<file path="src/rtl/ram_arb_pkg.sv">
// Shared types for the two-requester RAM port arbiter.
// Holds the FSM state encoding, default widths and the requester-id type.
package ram_arb_pkg;

  localparam int AW_DEF = 8;
  localparam int DW_DEF = 8;

  typedef enum logic [1:0] {
    IDLE,
    ISSUE,
    RDWAIT
  } state_t;

  typedef logic req_id_t;

endpackage

</file>
<file path="src/rtl/rr_arb2.sv">
// Two-way round-robin pick, purely combinational (0 cycles).
// No backpressure of its own; the caller only samples it when ready to accept.
module rr_arb2
  import ram_arb_pkg::*;
(
  input  logic [1:0] req,
  input  req_id_t    last,
  output req_id_t    winner,
  output logic       any_req
);

  always_comb begin
    any_req = |req;
    // On a tie the requester not granted last wins; otherwise the lone requester.
    if (req == 2'b11) winner = ~last;
    else              winner = req[1];
  end

endmodule

</file>
<file path="src/rtl/ram_arbiter.sv">
// Shares one synchronous RAM port between two requesters; read data returns 3 cycles after req.
// Commands are serialised: a req is sampled only in IDLE, so a waiting requester holds req until gnt.
module ram_arbiter
  import ram_arb_pkg::*;
#(
  parameter int AW = AW_DEF,
  parameter int DW = DW_DEF
) (
  input  logic          clk,
  input  logic          rst_n,
  input  logic          req0,
  input  logic          req1,
  input  logic          wr0,
  input  logic          wr1,
  input  logic [AW-1:0] addr0,
  input  logic [AW-1:0] addr1,
  input  logic [DW-1:0] wdata0,
  input  logic [DW-1:0] wdata1,
  output logic          gnt0,
  output logic          gnt1,
  output logic          rvalid0,
  output logic          rvalid1,
  output logic [DW-1:0] rdata0,
  output logic [DW-1:0] rdata1,
  output logic          ram_en,
  output logic          ram_wr,
  output logic [AW-1:0] ram_addr,
  output logic [DW-1:0] ram_wdata,
  input  logic [DW-1:0] ram_rdata
);

  state_t        state;
  req_id_t       last_gnt;
  req_id_t       cur_id;
  logic          cur_wr;
  req_id_t       pick;
  logic          any_req;
  logic          sel_wr;
  logic [AW-1:0] sel_addr;
  logic [DW-1:0] sel_wdata;

  rr_arb2 u_arb (
    .req     ({req1, req0}),
    .last    (last_gnt),
    .winner  (pick),
    .any_req (any_req)
  );

  always_comb begin
    sel_wr    = pick ? wr1    : wr0;
    sel_addr  = pick ? addr1  : addr0;
    sel_wdata = pick ? wdata1 : wdata0;
  end

  // ram_addr/ram_wdata double as the command register and hold between commands.
  always_ff @(posedge clk) begin
    if (!rst_n) begin
      state     <= IDLE;
      last_gnt  <= 1'b1;
      cur_id    <= 1'b0;
      cur_wr    <= 1'b0;
      gnt0      <= 1'b0;
      gnt1      <= 1'b0;
      rvalid0   <= 1'b0;
      rvalid1   <= 1'b0;
      rdata0    <= '0;
      rdata1    <= '0;
      ram_en    <= 1'b0;
      ram_wr    <= 1'b0;
      ram_addr  <= '0;
      ram_wdata <= '0;
    end else begin
      gnt0    <= 1'b0;
      gnt1    <= 1'b0;
      rvalid0 <= 1'b0;
      rvalid1 <= 1'b0;
      ram_en  <= 1'b0;
      ram_wr  <= 1'b0;
      case (state)
        IDLE: begin
          if (any_req) begin
            cur_id    <= pick;
            last_gnt  <= pick;
            cur_wr    <= sel_wr;
            ram_en    <= 1'b1;
            ram_wr    <= sel_wr;
            ram_addr  <= sel_addr;
            ram_wdata <= sel_wdata;
            gnt0      <= ~pick;
            gnt1      <= pick;
            state     <= ISSUE;
          end
        end
        ISSUE: begin
          state <= cur_wr ? IDLE : RDWAIT;
        end
        RDWAIT: begin
          if (cur_id) begin
            rdata1  <= ram_rdata;
            rvalid1 <= 1'b1;
          end else begin
            rdata0  <= ram_rdata;
            rvalid0 <= 1'b1;
          end
          state <= IDLE;
        end
        default: state <= IDLE;
      endcase
    end
  end

endmodule

</file>
<file path="config.mk">
export PLATFORM = asap7
export DESIGN_NAME = ram_arbiter
export DESIGN_NICKNAME = d
export VERILOG_FILES = /design/src/rtl/ram_arb_pkg.sv /design/src/rtl/rr_arb2.sv /design/src/rtl/ram_arbiter.sv
export SDC_FILE = /design/constraint.sdc
export NUM_CORES = 1
export LEC_CHECK = 0
export CAP_MARGIN = 20
export CORE_ASPECT_RATIO = 0.7
export CORE_UTILIZATION = 51
export CORNER = TC
export CTS_CLUSTER_DIAMETER = 40
export DETAILED_ROUTE_END_ITERATION = 10
export DONT_BUFFER_PORTS = 1
export GPL_TIMING_DRIVEN = 0
export PLACE_DENSITY = 0.69
export SLEW_MARGIN = 25
export SYNTH_ARGS = -nofsm -noshare
export SYNTH_HDL_FRONTEND = slang
export SYNTH_SLANG_ARGS = --single-unit
</file>
<file path="constraint.sdc">
# times in ps, capacitances in fF
create_clock -name clk -period 221 [get_ports clk]
set_input_delay 33.15 -clock clk [delete_from_list [all_inputs] [get_ports clk]]
set_output_delay 33.15 -clock clk [all_outputs]
set_load 10 [all_outputs]
</file>
<file path="asap7_excerpts/config.mk">
# Some lines of asap7/config.mk
# The design's config.mk overrides what is set with ?=.
export DONT_USE_CELLS          = *x1p*_ASAP7* *xp*_ASAP7*
export DONT_USE_CELLS          += SDF* ICG*
export PLACE_DENSITY ?= 0.60
export MIN_ROUTING_LAYER       ?= M2
export MIN_CLK_ROUTING_LAYER   ?= M4
export MAX_ROUTING_LAYER       ?= M7
</file>
<file path="asap7_excerpts/tech.lef">
# Some lines of asap7/lef/asap7_tech_1x_201209.lef
LAYER M2
  TYPE ROUTING ;
  DIRECTION HORIZONTAL ;
  WIDTH 0.018 ;
  PITCH 0.045 0.036 ;
END M2
LAYER M3
  TYPE ROUTING ;
  DIRECTION VERTICAL ;
  PITCH 0.036 ;
  WIDTH 0.018 ;
END M3
LAYER M4
  TYPE ROUTING ;
  DIRECTION HORIZONTAL ;
  PITCH 0.048 ;
  WIDTH 0.024 ;
END M4
LAYER M5
  TYPE ROUTING ;
  DIRECTION VERTICAL ;
  PITCH 0.048 ;
  WIDTH 0.024 ;
END M5
LAYER M6
  TYPE ROUTING ;
  DIRECTION HORIZONTAL ;
  PITCH 0.064 ;
  WIDTH 0.032 ;
END M6
LAYER M7
  TYPE ROUTING ;
  DIRECTION VERTICAL ;
  PITCH 0.064 ;
  WIDTH 0.032 ;
  TYPE ROUTING ;
  DIRECTION VERTICAL ;
END M7
# Some lines of asap7/lef/asap7sc7p5t_28_R_1x_220121a.lef
SITE asap7sc7p5t
  CLASS CORE ;
  SIZE 0.054 BY 0.270 ;
END asap7sc7p5t
</file>
<file path="asap7_excerpts/setRC.tcl">
# Some lines of asap7/setRC.tcl
# Resistance in kohm and capacitance in fF, per um of wire. Final timing uses extracted values instead.
set_layer_rc -layer M2 -resistance 4.62311E-02 -capacitance 1.84542E-01
set_layer_rc -layer M3 -resistance 3.63251E-02 -capacitance 1.53955E-01
set_layer_rc -layer M4 -resistance 2.03083E-02 -capacitance 1.89434E-01
set_layer_rc -layer M5 -resistance 1.93005E-02 -capacitance 1.71593E-01
set_layer_rc -layer M6 -resistance 1.18619E-02 -capacitance 1.76146E-01
set_layer_rc -layer M7 -resistance 1.25311E-02 -capacitance 1.47030E-01
set_wire_rc -signal -resistance 3.23151E-02 -capacitance 1.73323E-01
set_wire_rc -clock -resistance 5.13971E-02 -capacitance 1.44549E-01
</file>
<file path="asap7_excerpts/cells.lib">
/* Parts of the Liberty data used for synthesis and timing (excerpt, values as in the source).
   Cells: for some kinds of gate, the type with the most total area after synthesis (run 1). It also
   covers part of the worst setup path after layout (run 1). Delay tables are given for some arcs of
   that path, cut to the rows and columns near its slews and loads. Of an arc's conditions, only
   those that set its delay on the path are kept. All files have the units and conditions of the
   first. Everything else is left out. */
/* asap7/lib/NLDM/asap7sc7p5t_AO_RVT_TT_nldm_211120.lib.gz */
library (asap7sc7p5t_AO_RVT_TT_nldm_211120) {
  delay_model : table_lookup;
  capacitive_load_unit (1,ff);
  leakage_power_unit : "1pW";
  time_unit : "1ps";
  voltage_unit : "1V";
  nom_temperature : 25;
  nom_voltage : 0.7;
  operating_conditions (PVT_0P7V_25C) {
    process : 1;
    temperature : 25;
    voltage : 0.7;
  }
  cell (AO221x1_ASAP7_75t_R) {
    area : 0.1458;
    leakage_power () {
      value : 116.07;
    }
    pin (Y) {
      direction : output;
      function : "(A1 * A2) + (B1 * B2) + (C)";
      max_capacitance : 46.08;
    }
    pin (A1) {
      direction : input;
      capacitance : 0.47191;
    }
    pin (A2) {
      direction : input;
      capacitance : 0.437606;
    }
    pin (B1) {
      direction : input;
      capacitance : 0.517836;
    }
    pin (B2) {
      direction : input;
      capacitance : 0.484954;
    }
    pin (C) {
      direction : input;
      capacitance : 0.481658;
    }
  }
}
/* asap7/lib/NLDM/asap7sc7p5t_INVBUF_RVT_TT_nldm_220122.lib.gz */
library (asap7sc7p5t_INVBUF_RVT_TT_nldm_211120) {
  lu_table_template (delay_template_7x7_x1) {
    variable_1 : input_net_transition;
    variable_2 : total_output_net_capacitance;
  }
  cell (BUFx3_ASAP7_75t_R) {
    area : 0.08748;
    pin (Y) {
      direction : output;
      function : "A";
      max_capacitance : 92.16;
      timing () {
        related_pin : "A";
        timing_sense : positive_unate;
        timing_type : combinational;
        cell_fall (delay_template_7x7_x1) {
          index_1 ("10, 20, 40");
          index_2 ("5.76, 11.52");
          values ( \
            "24.3236, 30.9962", \
            "27.9728, 34.4761", \
            "34.4179, 41.1153" \
          );
        }
      }
    }
    pin (A) {
      direction : input;
      capacitance : 0.62959;
    }
  }
  cell (BUFx6f_ASAP7_75t_R) {
    area : 0.1458;
    pin (Y) {
      direction : output;
      function : "A";
      max_capacitance : 184.32;
      timing () {
        related_pin : "A";
        timing_sense : positive_unate;
        timing_type : combinational;
        cell_fall (delay_template_7x7_x1) {
          index_1 ("10, 20, 40");
          index_2 ("2.88, 5.76, 11.52");
          values ( \
            "17.6858, 19.9362, 23.7036", \
            "21.2604, 23.4789, 27.2467", \
            "27.2737, 29.6023, 33.501" \
          );
        }
      }
    }
    pin (A) {
      direction : input;
      capacitance : 1.20287;
    }
  }
  cell (INVx2_ASAP7_75t_R) {
    area : 0.05832;
    pin (Y) {
      direction : output;
      function : "!A";
      max_capacitance : 92.16;
      timing () {
        related_pin : "A";
        timing_sense : negative_unate;
        timing_type : combinational;
        cell_fall (delay_template_7x7_x1) {
          index_1 ("10, 20, 40");
          index_2 ("1.44, 2.88");
          values ( \
            "7.30973, 9.83937", \
            "9.59509, 12.9774", \
            "12.5998, 17.2747" \
          );
        }
      }
    }
    pin (A) {
      direction : input;
      capacitance : 1.19281;
    }
  }
}
/* asap7/lib/NLDM/asap7sc7p5t_OA_RVT_TT_nldm_211120.lib.gz */
library (asap7sc7p5t_OA_RVT_TT_nldm_211120) {
  lu_table_template (delay_template_7x7_x1) {
    variable_1 : input_net_transition;
    variable_2 : total_output_net_capacitance;
  }
  cell (OA211x2_ASAP7_75t_R) {
    area : 0.11664;
    leakage_power () {
      value : 158.446;
    }
    pin (Y) {
      direction : output;
      function : "(A1 * B * C) + (A2 * B * C)";
      max_capacitance : 92.16;
      timing () {
        related_pin : "B";
        timing_sense : positive_unate;
        timing_type : combinational;
        when : "(A1 * !A2 * C)";
        cell_rise (delay_template_7x7_x1) {
          index_1 ("10, 20");
          index_2 ("1.44, 2.88");
          values ( \
            "28.1596, 32.3016", \
            "30.5514, 34.6914" \
          );
        }
      }
    }
    pin (A1) {
      direction : input;
      capacitance : 0.488092;
    }
    pin (A2) {
      direction : input;
      capacitance : 0.516908;
    }
    pin (B) {
      direction : input;
      capacitance : 0.393812;
    }
    pin (C) {
      direction : input;
      capacitance : 0.404454;
    }
  }
}
/* asap7/lib/NLDM/asap7sc7p5t_SEQ_RVT_TT_nldm_220123.lib */
library (asap7sc7p5t_SEQ_RVT_TT_nldm_220123) {
  lu_table_template (delay_template_7x7) {
    variable_1 : input_net_transition;
    variable_2 : total_output_net_capacitance;
  }
  cell (DFFHQNx1_ASAP7_75t_R) {
    area : 0.2916;
    leakage_power () {
      value : 229.737;
    }
    pin (QN) {
      direction : output;
      function : "IQN";
      max_capacitance : 46.08;
      timing () {
        related_pin : "CLK";
        timing_sense : non_unate;
        timing_type : rising_edge;
        cell_rise (delay_template_7x7) {
          index_1 ("20, 40");
          index_2 ("1.44, 2.88");
          values ( \
            "56.7494, 64.6866", \
            "62.1524, 70.0953" \
          );
        }
      }
    }
    pin (CLK) {
      direction : input;
      capacitance : 0.474736;
    }
    pin (D) {
      direction : input;
      capacitance : 0.558822;
    }
    ff (IQN,IQNN) {
      clocked_on : "CLK";
      next_state : "!D";
    }
  }
}
/* asap7/lib/NLDM/asap7sc7p5t_SIMPLE_RVT_TT_nldm_211120.lib.gz */
library (asap7sc7p5t_SIMPLE_RVT_TT_nldm_211120) {
  lu_table_template (delay_template_7x7_x1) {
    variable_1 : input_net_transition;
    variable_2 : total_output_net_capacitance;
  }
  cell (NAND2x1_ASAP7_75t_R) {
    area : 0.08748;
    pin (Y) {
      direction : output;
      function : "(!A) + (!B)";
      max_capacitance : 46.08;
      timing () {
        related_pin : "B";
        timing_sense : negative_unate;
        timing_type : combinational;
        cell_rise (delay_template_7x7_x1) {
          index_1 ("5, 10, 20");
          index_2 ("0.72, 1.44");
          values ( \
            "8.419, 11.4826", \
            "10.162, 13.1686", \
            "13.3084, 16.7799" \
          );
        }
      }
    }
    pin (A) {
      direction : input;
      capacitance : 0.990183;
    }
    pin (B) {
      direction : input;
      capacitance : 0.990331;
    }
  }
  cell (OR3x1_ASAP7_75t_R) {
    area : 0.08748;
    pin (Y) {
      direction : output;
      function : "(A) + (B) + (C)";
      max_capacitance : 46.08;
      timing () {
        related_pin : "C";
        timing_sense : positive_unate;
        timing_type : combinational;
        cell_fall (delay_template_7x7_x1) {
          index_1 ("10, 20");
          index_2 ("0.72, 1.44");
          values ( \
            "29.074, 32.6708", \
            "31.1625, 34.7543" \
          );
        }
      }
    }
    pin (A) {
      direction : input;
      capacitance : 0.591509;
    }
    pin (B) {
      direction : input;
      capacitance : 0.553062;
    }
    pin (C) {
      direction : input;
      capacitance : 0.553348;
    }
  }
}
</file>
* Cells and area after synthesis (run 1), for the excerpt's cell types *
cells by type
  cell type         number  area of all instances (um^2)
  DFFHQNx1          43      12.539
  OA211x2           33      3.849
  AO221x1           16      2.333
  NAND2x1           18      1.575
  BUFx6f            6       0.875
  BUFx3             4       0.350
  OR3x1             3       0.262
  INVx2             2       0.117
  other types (11)  81      5.395
  total             206     27.294

* Worst setup path after layout (run 1), arc by arc *
Extracted parasitics: loads include the wires, and delays are computed at the effective capacitance, not at the whole load.

launch
  kind = flip-flop to flip-flop
  launch clock arrival = 53.1 ps

arc by arc
  cell type  timing arc  edges         input wire delay (ps)  input transition (ps)  load capacitance (fF)  cell delay (ps)
  DFFHQNx1   CLK -> QN   rise -> rise  0.0                    36.8                   1.80                   63.2
  INVx2      A -> Y      rise -> fall  0.1                    28.0                   2.07                   12.4
  OR3x1      C -> Y      fall -> fall  0.2                    13.9                   0.64                   29.5
  BUFx3      A -> Y      fall -> fall  0.0                    11.6                   9.44                   28.2
  BUFx6f     A -> Y      fall -> fall  1.2                    28.0                   8.47                   27.3
  NAND2x1    B -> Y      fall -> rise  1.3                    16.2                   0.53                   11.2
  OA211x2    B -> Y      rise -> rise  0.0                    16.0                   0.75                   27.6

end of the path
  data arrival time = 255.5 ps
  required time = 263.3 ps
  setup slack = 7.8 ps

==> results.toml, run 1 <==
[critical_path]
timing.rr.start = "state[0]"
reg2reg_to = "rdata1[7]"
critical-path-slowest-cell = "DFFHQNx1"
reg2reg_slack_ps = 8
r2r.worst_path.cells = 6
path_cells = "INVx2 -> OR3x1 -> BUFx3 -> BUFx6f -> NAND2x1 -> OA211x2"
slowest_delay_ps = 63
worstPathArrival_ps = 255
crit_path_start = "state[0]"
crit_required_ps = 263
worstSetupPathType = "reg2reg"
critPathCaptureType = "register"
startpoint_type = "register"
critPathMaxFanout = 10

[yosys]
yosysUniqueCellTypes = 19
synth-seq-area-share_pct = 45.9
synth_area_leaders = "DFFHQNx1 (46%), OA211x2 (14%), AO221x1 (8.5%), AND2x2 (7.1%), INVx1 (6.6%)"
ys_warn_count = 1
synth.largest_area_cell = "DFFHQNx1"
netlist_area_um2 = 27.3
synth_top_area_share_pct = 45.9
netlist_instances = 206
syn_area_per_cell_um2 = 0.132
ys_ff_latch = 43
syn_nets = 252

[detailed_routing]
firstDrtPassIters = 4
viasPerCell = 7.23
drtIter0Drc = 27
wl_per_cell_um = 2.12
drtAntennaViolNets = 0
routed-via-count = 1931
drc = 0
wl_um = 567

[grt]
grt-ovfl-total = 0
grt_first_pass_wirelength_um = 847
grt_pass1_vias = 1800
m4_usage_pct = 3.42
use_m2_pct = 18.0
track_usage_pct = 7.84
grt_busiest_layer = "M2"
grt_max_degree = 14
grt_use_m3_pct = 12.4

[timing]
period_minus_slack_ps = 213
max_slew_margin_pct = 66.7
rsz0062_at_grt = "false"
tightestPinTransition_ps = 107
final.setup.tns_ps = 0
hold_viol_final = 0
fin_worst_skew_ps = 4.19
fin_crit_sh_pct = 96.5
slew_viol_final = 0
setup_violations = 0
max_freq_ghz = 4.69

[floorplanning]
placementRows = 22
die_area_um2 = 87.2
die_height_um = 8.12
fp.dieW_um = 10.7
initial_utilization_pct = 52.9
io_pins = 84
coreArea_um2 = 51.6

[pwr]
powerDensity_nw_per_um2 = 17100
peakVddDrop_mv = 5.97
power_w = 0.000511
p_leak_nw = 25.3

[place]
dp.cells = 250
post_dp_cell_area_um2 = 28.6
io_buffers = 0
place_hpwl_um = 436
place_congestion = 0.520

[min_path]
min_from = "rst_n"
hold_class = "in2reg"
whs_path_depth = 2
hold_end = "gnt0"

[clock_network]
h-tree-depth = 2
cts_tree = "done"
clock-sinks = 43
clk_path_buf_depth = 2
cts-root-buf = "BUFx2"
cts_buffers = 5
postCtsSetupBuffers = 0
clk_latency_ps = 53
clkTransAtPathRegs_ps = 39

[cells_and_area]
area_growth_syn_to_layout_pct = 9.56
final_cells = 267
final_nets = 268
fin_area_um2 = 29.9
fill_cells = 293
n_antenna_cell = 0
drive_above_1_share_pct = 42.6

[status]
status = "finished, final reports clean"

[job]
maxCapViolCount = 0
-- what timing repair did --
item,4_1_cts,5_1_grt
hold endpoints to repair,17,0
hold buffers,9,0
setup endpoints to repair,0,11
gates resized for setup,0,4
-- where the power goes --
part           leakage [nW]  internal [W]  switching (W)
clock network         0.563     0.0000314      0.0000734
registers              9.62      0.000254     0.00000720
logic                  15.1     0.0000475      0.0000975
-- flip-flops by register name, summed over array words and instances (netlist names) --
register,cells
cur_id,1
cur_wr,1
gnt0,1
gnt1,1
last_gnt,1
ram_addr,8
ram_en,1
ram_wdata,8
ram_wr,1
rdata0,8
rdata1,8
rvalid0,1
rvalid1,1
state,2
-- through the flow --
step                util, %  setup WS, ps  hold slack, ps
finish                 57.9          7.80            2.93
global route           57.9         0.781           0.795
CTS                    57.7          3.67            1.19
detailed placement     55.3          6.63            52.8
global placement       55.3          10.6            52.7
floorplan                 -          20.1            52.6
-- layout make-up --
cell class	count	area, um^2	share of cell area, %
Inverter	43	1.92	6.44
Multi-Input combinational cell	104	11.2	37.4
Buffer	16	1.74	5.80
Sequential cell	43	12.5	41.9
Timing Repair Buffer	9	0.656	2.19
Clock buffer	6	0.437	1.46
Clock inverter	2	0.146	0.488
Tap cell	44	1.28	4.29
-- layout by cell type, fill, tap and decap left out --
| cell type | n |
|---|---|
| BUFx3 | 3 |
| NAND2x1 | 18 |
| INVx1 | 40 |
| OA21x2 | 2 |
| NOR2x1 | 3 |
| OAI21x1 | 1 |
| OR3x1 | 3 |
| DFFHQNx1 | 43 |
| AND4x1 | 1 |
| BUFx4f | 2 |
| BUFx2 | 20 |
| AO22x1 | 1 |
| INVx3 | 2 |
| INVx2 | 3 |
| OA211x2 | 33 |
| AND3x1 | 2 |
| AO221x1 | 16 |
| AND2x2 | 22 |
| AO21x2 | 1 |
| AND2x4 | 1 |
| BUFx6f | 6 |
-- Yosys cell counts --
cell and n:
AO221x1 16, INVx2 2, AO21x2 1, AND3x1 2, NAND2x1 18, BUFx3 4
AO22x1 1, NOR2x1 3, OA21x2 2, BUFx6f 6, OAI21x1 1, BUFx2 6
AND2x2 22, INVx1 41, OA211x2 33, DFFHQNx1 43, AND4x1 1, AND2x4 1
OR3x1 3
-- worst max path at each step --
stage / cells past startpoint / end / slack (ps)
after global routing: 5 / ram_wdata[2] / 0.8
after CTS: 5 / cur_wr / 4
after floorplan: 6 / rdata0[6] / 20
after detailed placement: 5 / cur_wr / 7
after global placement: 5 / cur_wr / 11
final: 6 / rdata1[7] / 8
-- worst max-delay path: cells and delay by family, from the launching register on --
| kind | cells | cell delay (ps) |
|---|---|---|
| buf+inv | 3 | 68 |
| flops | 1 | 63 |
| simple gates | 2 | 41 |
| compound gates | 1 | 28 |
-- cells by family after synthesis --
group / after synthesis / synth area share, %
AO/OA/AOI/OAI: 54 / 24.7
buffers and inverters: 59 / 13.1
flip-flops: 43 / 45.9
AND/OR/NAND/NOR: 50 / 16.3
-- routing by layer --
layer  part of all wire (%)  up-vias  wire length (um)
M5                       11        0                64
M1                        -      717                 -
M7                        0        -                 0
M3                       38      167               218
M4                       13       60                73
M2                       37      987               210
M6                        0        0                 0
Note: power is estimated with default switching activity, not from simulation.
==> run 2: changes to the inputs <==
--- a/config.mk
+++ b/config.mk
@@ -13,6 +13,7 @@
 export DETAILED_ROUTE_END_ITERATION = 10
 export DONT_BUFFER_PORTS = 1
 export GPL_TIMING_DRIVEN = 0
+export MAX_ROUTING_LAYER = M5
 export PLACE_DENSITY = 0.69
 export SLEW_MARGIN = 25
 export SYNTH_ARGS = -nofsm -noshare
==> constraint.sdc (replaced) <==
# times in ps, capacitances in fF
create_clock -name clk -period 270 [get_ports clk]
set_input_delay 40.5 -clock clk [delete_from_list [all_inputs] [get_ports clk]]
set_output_delay 40.5 -clock clk [all_outputs]
set_load 10 [all_outputs]
==> run 2 against run 1 <==
- global-route usage rose by 2.4 points
- first-iteration DRC count rose by 37%
- routed wire length did not move
- clock skew fell by 0.14 ps
- clock power fell by 18%
- flip-flop and latch count did not move
- maximum frequency fell by 2.0%
- critical endpoint is now cur_wr
- highest routed layer unchanged
- power fell by 18%
- combinational power fell by 19%
- final area fell by 0.54%
- worst hold slack improved by 2.6 ps
- cell count fell by 0.37%
==> results.toml, run 2 (synthesized netlist as in run 1, its figures left out) <==
[critical_path]
slowest_delay_ps = 60
worstPathArrival_ps = 260
critical-path-slowest-cell = "DFFHQNx1"
timing.rr.start = "last_gnt"
critPathCaptureType = "register"
reg2reg_slack_ps = 53
path_cells = "INVx2 -> NAND2x1 -> BUFx2 -> AO22x1 -> OA211x2"
worstSetupPathType = "reg2reg"
critPathMaxFanout = 10
crit_required_ps = 312
r2r.worst_path.cells = 5
reg2reg_to = "cur_wr"
startpoint_type = "register"

[cells_and_area]
final_cell_mix = "DFFHQNx1 (43), INVx1 (41), OA211x2 (33)"
final_cells = 266
drive_above_1_share_pct = 41.9
area_growth_syn_to_layout_pct = 8.97
finish.utilization_pct = 57.6
fin_area_um2 = 29.7
final_nets = 267
n_antenna_cell = 0
mostFrequentLayoutCell = "DFFHQNx1"

[clock_network]
clk_path_buf_depth = 2
clk_latency_ps = 53
h-tree-depth = 2
cts-root-buf = "BUFx2"
clkTransAtPathRegs_ps = 37
cts_buffers = 5
clock-sinks = 43
cts_tree = "done"

[pwr]
power_switching_w = 0.000146
p_int_w = 0.000272
clock_power_share_pct = 20.6
p_seq_share_pct = 51.2
peakVddDrop_mv = 4.82
power_w = 0.000418
powerDensity_nw_per_um2 = 14000
power_frac_comb_pct = 28.2
swShare_pct = 34.9
p_leak_nw = 25.0

[detailed_routing]
wl_m4_um = 58
drc = 0
wl_um = 567
drtAntennaViolNets = 0
wl_per_cell_um = 2.13
viasPerCell = 7.22
firstDrtPassIters = 3
routed-via-count = 1920
drtIter0Drc = 37
wl_m2_um = 220
m3_length_um = 220

[grt]
grt_max_degree = 14
grt_first_pass_wirelength_um = 851
grt_pass1_vias = 1785
track_usage_pct = 10.2
grt-ovfl-total = 0

[timing]
setup_violations = 0
tightestPinTransition_ps = 108
slew_viol_final = 0
period_minus_slack_ps = 217
max_slew_margin_pct = 66.3
hold_viol_final = 0
fin_worst_skew_ps = 4.05
final.setup.tns_ps = 0
fin_crit_sh_pct = 80.6
rsz0062_at_grt = "false"
max_freq_ghz = 4.60

[floorplanning]
io_pins = 84
die_area_um2 = 87.2
fp.dieW_um = 10.7
initial_utilization_pct = 52.9
die_height_um = 8.12
coreArea_um2 = 51.6
placementRows = 22

[place]
place_congestion = 0.549
post_dp_cell_area_um2 = 28.6
place_hpwl_um = 436
dp.cells = 250
io_buffers = 0

[status]
status = "finished, final reports clean"

[min_path]
min_from = "wr0"
whs_path_depth = 2
hold_end = "ram_wr"
hold_class = "in2reg"

[job]
maxCapViolCount = 0
## run 2: how the worst max path moves through the flow
| stage | from | end | cells past startpoint |
|---|---|---|---|
| final | last_gnt | cur_wr | 5 |
| after global routing | last_gnt | cur_wr | 5 |
| after CTS | last_gnt | cur_wr | 5 |
| after detailed placement | last_gnt | cur_wr | 5 |
| after global placement | last_gnt | cur_wr | 5 |
| after floorplan | state[0] | rdata0[6] | 6 |
## run 2: metal layers
| metal | GRT usage (%) | share of wire (%) |
|---|---|---|
| M4 | 2.94 | 10 |
| M5 | 5.39 | 12 |
| M7 | - | 0 |
| M2 | 18.4 | 39 |
| M3 | 12.5 | 39 |
| M6 | - | 0 |
## run 2: critical path: cells and delay by family, from the launching register on
kind	cells	cell delay (ps)
AOI/OAI and AO/OA	2	58
DFF	1	60
buffers and inverters	2	54
and+or+nand+nor	1	33
## run 2: metrics by stage
step / hold WS [ps] / worst slack [ps]
final: 5.51 / 52.5
after global routing: 1.76 / 43.2
after CTS: 3.86 / 52.6
after detailed placement: 58.8 / 55.6
after global placement: 57.1 / 59.5
after floorplan: 55.7 / 69.1
## run 2: timing repair
| action | in CTS | in global routing |
|---|---|---|
| gates resized for setup | 0 | 0 |
| hold endpoints to repair | 16 | 0 |
| endpoints found under the setup margin | 0 | 0 |
| hold buffers | 8 | 0 |
| setup buffers | 0 | 0 |
## run 2: layout make-up
cell class | count | area [um^2]
clock inverters | 2 | 0.146
repair buffers | 8 | 0.583
multi-input cells | 104 | 11.2
fillers | 295 | 21.9
flip-flops and latches | 43 | 12.5
plain buffers | 16 | 1.66
well taps | 44 | 1.28
clock buffers | 6 | 0.437
inverters | 43 | 1.91
## run 2: power by group through the flow
| stage | Clock (W) | Sequential (W) | Combinational, W |
|---|---|---|---|
| after floorplan | 0 | 0.000222 | 0.000108 |
| after global placement | 0 | 0.000222 | 0.000114 |
| after detailed placement | 0 | 0.000222 | 0.000115 |
| after CTS | 0.0000870 | 0.000214 | 0.000118 |
| after global routing | 0.0000910 | 0.000214 | 0.000122 |
| final | 0.0000860 | 0.000214 | 0.000118 |
==> run 3: changes to the inputs <==
--- a/config.mk
+++ b/config.mk
@@ -14,7 +14,7 @@
 export DONT_BUFFER_PORTS = 1
 export GPL_TIMING_DRIVEN = 0
 export MAX_ROUTING_LAYER = M5
-export PLACE_DENSITY = 0.69
+export PLACE_DENSITY = 0.71
 export SLEW_MARGIN = 25
 export SYNTH_ARGS = -nofsm -noshare
 export SYNTH_HDL_FRONTEND = slang
==> constraint.sdc (replaced) <==
# times in ps, capacitances in fF
create_clock -name clk -period 180 [get_ports clk]
set_input_delay 27 -clock clk [delete_from_list [all_inputs] [get_ports clk]]
set_output_delay 27 -clock clk [all_outputs]
set_load 10 [all_outputs]
==> run 3 against run 2 <==
- maximum frequency increased by 5.1%
- the run now ends with negative setup slack unresolved
- non-clock buffer count up 41
- cell count up 15%
- power up 63%
==> results.toml, run 3 (synthesized netlist as in run 1, its figures left out) <==
[status]
status = "finished with violations"
violations = "negative setup slack"

[cells_and_area]
n_antenna_cell = 0
final_cell_mix = "DFFHQNx1 (43), OA211x2 (33), BUFx2 (32)"
multi_input_area_um2 = 11.5
drive_above_1_share_pct = 67.6
layout.area.seq_um2 = 12.5
final_cells = 306
area_growth_syn_to_layout_pct = 29.8
fill_cells = 274
mostFrequentLayoutCell = "DFFHQNx1"
final_nets = 308

[clock_network]
cts_tree = "done"
cts_buffers = 5
clkTransAtPathRegs_ps = 35
cts-root-buf = "BUFx2"
h-tree-depth = 2
clock-sinks = 43
clk_path_buf_depth = 2
clk_latency_ps = 54

[timing]
fin_worst_skew_ps = 5.05
fin_crit_sh_pct = 115
setup_violations = 42
max_slew_margin_pct = 82.8
slew_viol_final = 0
tightestPinTransition_ps = 55.1
hold_viol_final = 0
finalWorstSetupSlack_ps = -26.9
period_minus_slack_ps = 207
max_freq_ghz = 4.83
whs_ps = 7.48
rsz0062_at_grt = "true"

[detailed_routing]
drc = 0
wl_um = 601
viasPerCell = 6.66
routed-via-count = 2038
drtAntennaViolNets = 0
wl_m4_um = 67
drtIter0Drc = 71
firstDrtPassIters = 4
wl_per_cell_um = 1.96
m3_length_um = 257
wl_m2_um = 231

[place]
dp.cells = 250
io_buffers = 0
place_hpwl_um = 417
place_congestion = 0.616

[critical_path]
worstPathArrival_ps = 253
critical-path-slowest-cell = "DFFHQNx1"
critPathCaptureType = "register"
startpoint_type = "register"
critPathMaxFanout = 5
cp.buffers_inverters = 3
crit_required_ps = 226
slowest_delay_ps = 60
path_cells = "BUFx3 -> OR3x1 -> BUFx6f -> BUFx12f -> NAND2x2 -> OA211x2"
cp_top_family = "buffers and inverters"
worstSetupPathType = "reg2reg"

[pwr]
p_leak_nw = 36.9
power_w = 0.000681
peakVddDrop_mv = 7.26
powerDensity_nw_per_um2 = 19200

[floorplanning]
placementRows = 22
fp.dieW_um = 10.7
initial_utilization_pct = 52.9
io_pins = 84
coreArea_um2 = 51.6
die_height_um = 8.12
die_area_um2 = 87.2

[grt]
grt_first_pass_wirelength_um = 889
track_usage_pct = 10.8
grt_max_degree = 13
grt-ovfl-total = 0
grt_pass1_vias = 1910

[min_path]
hold_class = "in2reg"

[job]
maxCapViolCount = 0
==> run 3: cell count changes in the layout (fill, tap and decap cells not counted), moves of 2 or more <==
cell     before  now
INVx1        41    3
INVx3         2   22
INVx2         2   18
BUFx3         4   19
BUFx2        20   32
BUFx6f        6   17
NAND2x1      18   13
NAND2x2       0    5
BUFx12f       0    2
==> run 3: repair_timing <==
action / CTS / global route
endpoints found under the hold margin: 21 / 5
hold buffers: 18 / 3
pin swaps: 11 / 10
resized for setup: 62 / 12
setup endpoints to repair: 77 / 62
gates cloned: 4 / 2
setup buffers: 15 / 8
==> run 3: metrics by stage <==
step                util, %  worst slack [ps]  cell area [um^2]  TNS, ps
floorplan                 -             -13.4              28.0     -223
detailed placement     56.6             -23.3              29.2     -476
global placement       56.6             -22.0              29.2     -434
finish                 68.6             -26.9              35.4     -733
CTS                    65.9             -26.8              34.0     -692
global route           68.6             -31.6              35.4     -959
==> run 3: power by group <==
part / leakage [nW] / switching, W / internal, W / total (W)
clock: 0.784 / 0.0000855 / 0.0000617 / 0.000147
sequential: 9.62 / 0.0000140 / 0.000312 / 0.000326
combinational: 26.5 / 0.000127 / 0.0000811 / 0.000208
total: 36.9 / 0.000226 / 0.000455 / 0.000681
==> run 3: layout make-up <==
type,count,share of cell area [%]
multi-input cells,104,32.4
well taps,44,3.62
inverters,43,7.86
clock buffers,7,1.93
flip-flops and latches,43,35.4
repair buffers,50,12.9
plain buffers,15,5.80
==> run 3: per-layer routing <==
metal  up-vias  global-route usage [%]  part of all wire [%]
M5           0                    4.81                   7.5
M7           -                       -                     0
M1         796                       -                     -
M3         151                    15.0                    43
M2        1036                    17.2                    38
M6           0                       -                     0
M4          55                    4.04                    11
==> run 3: path summary, 6_finish.rpt <==
kind / from / endpoint / slack, ps / cells after the start
setup / recovery: state[1] / rdata0[6] / -27 / 6
hold / removal: req0 / state[0] / 7 / 2
setup reg to reg: state[1] / rdata0[6] / -27 / 6
hold reg to reg: cur_wr / state[1] / 53 / 1
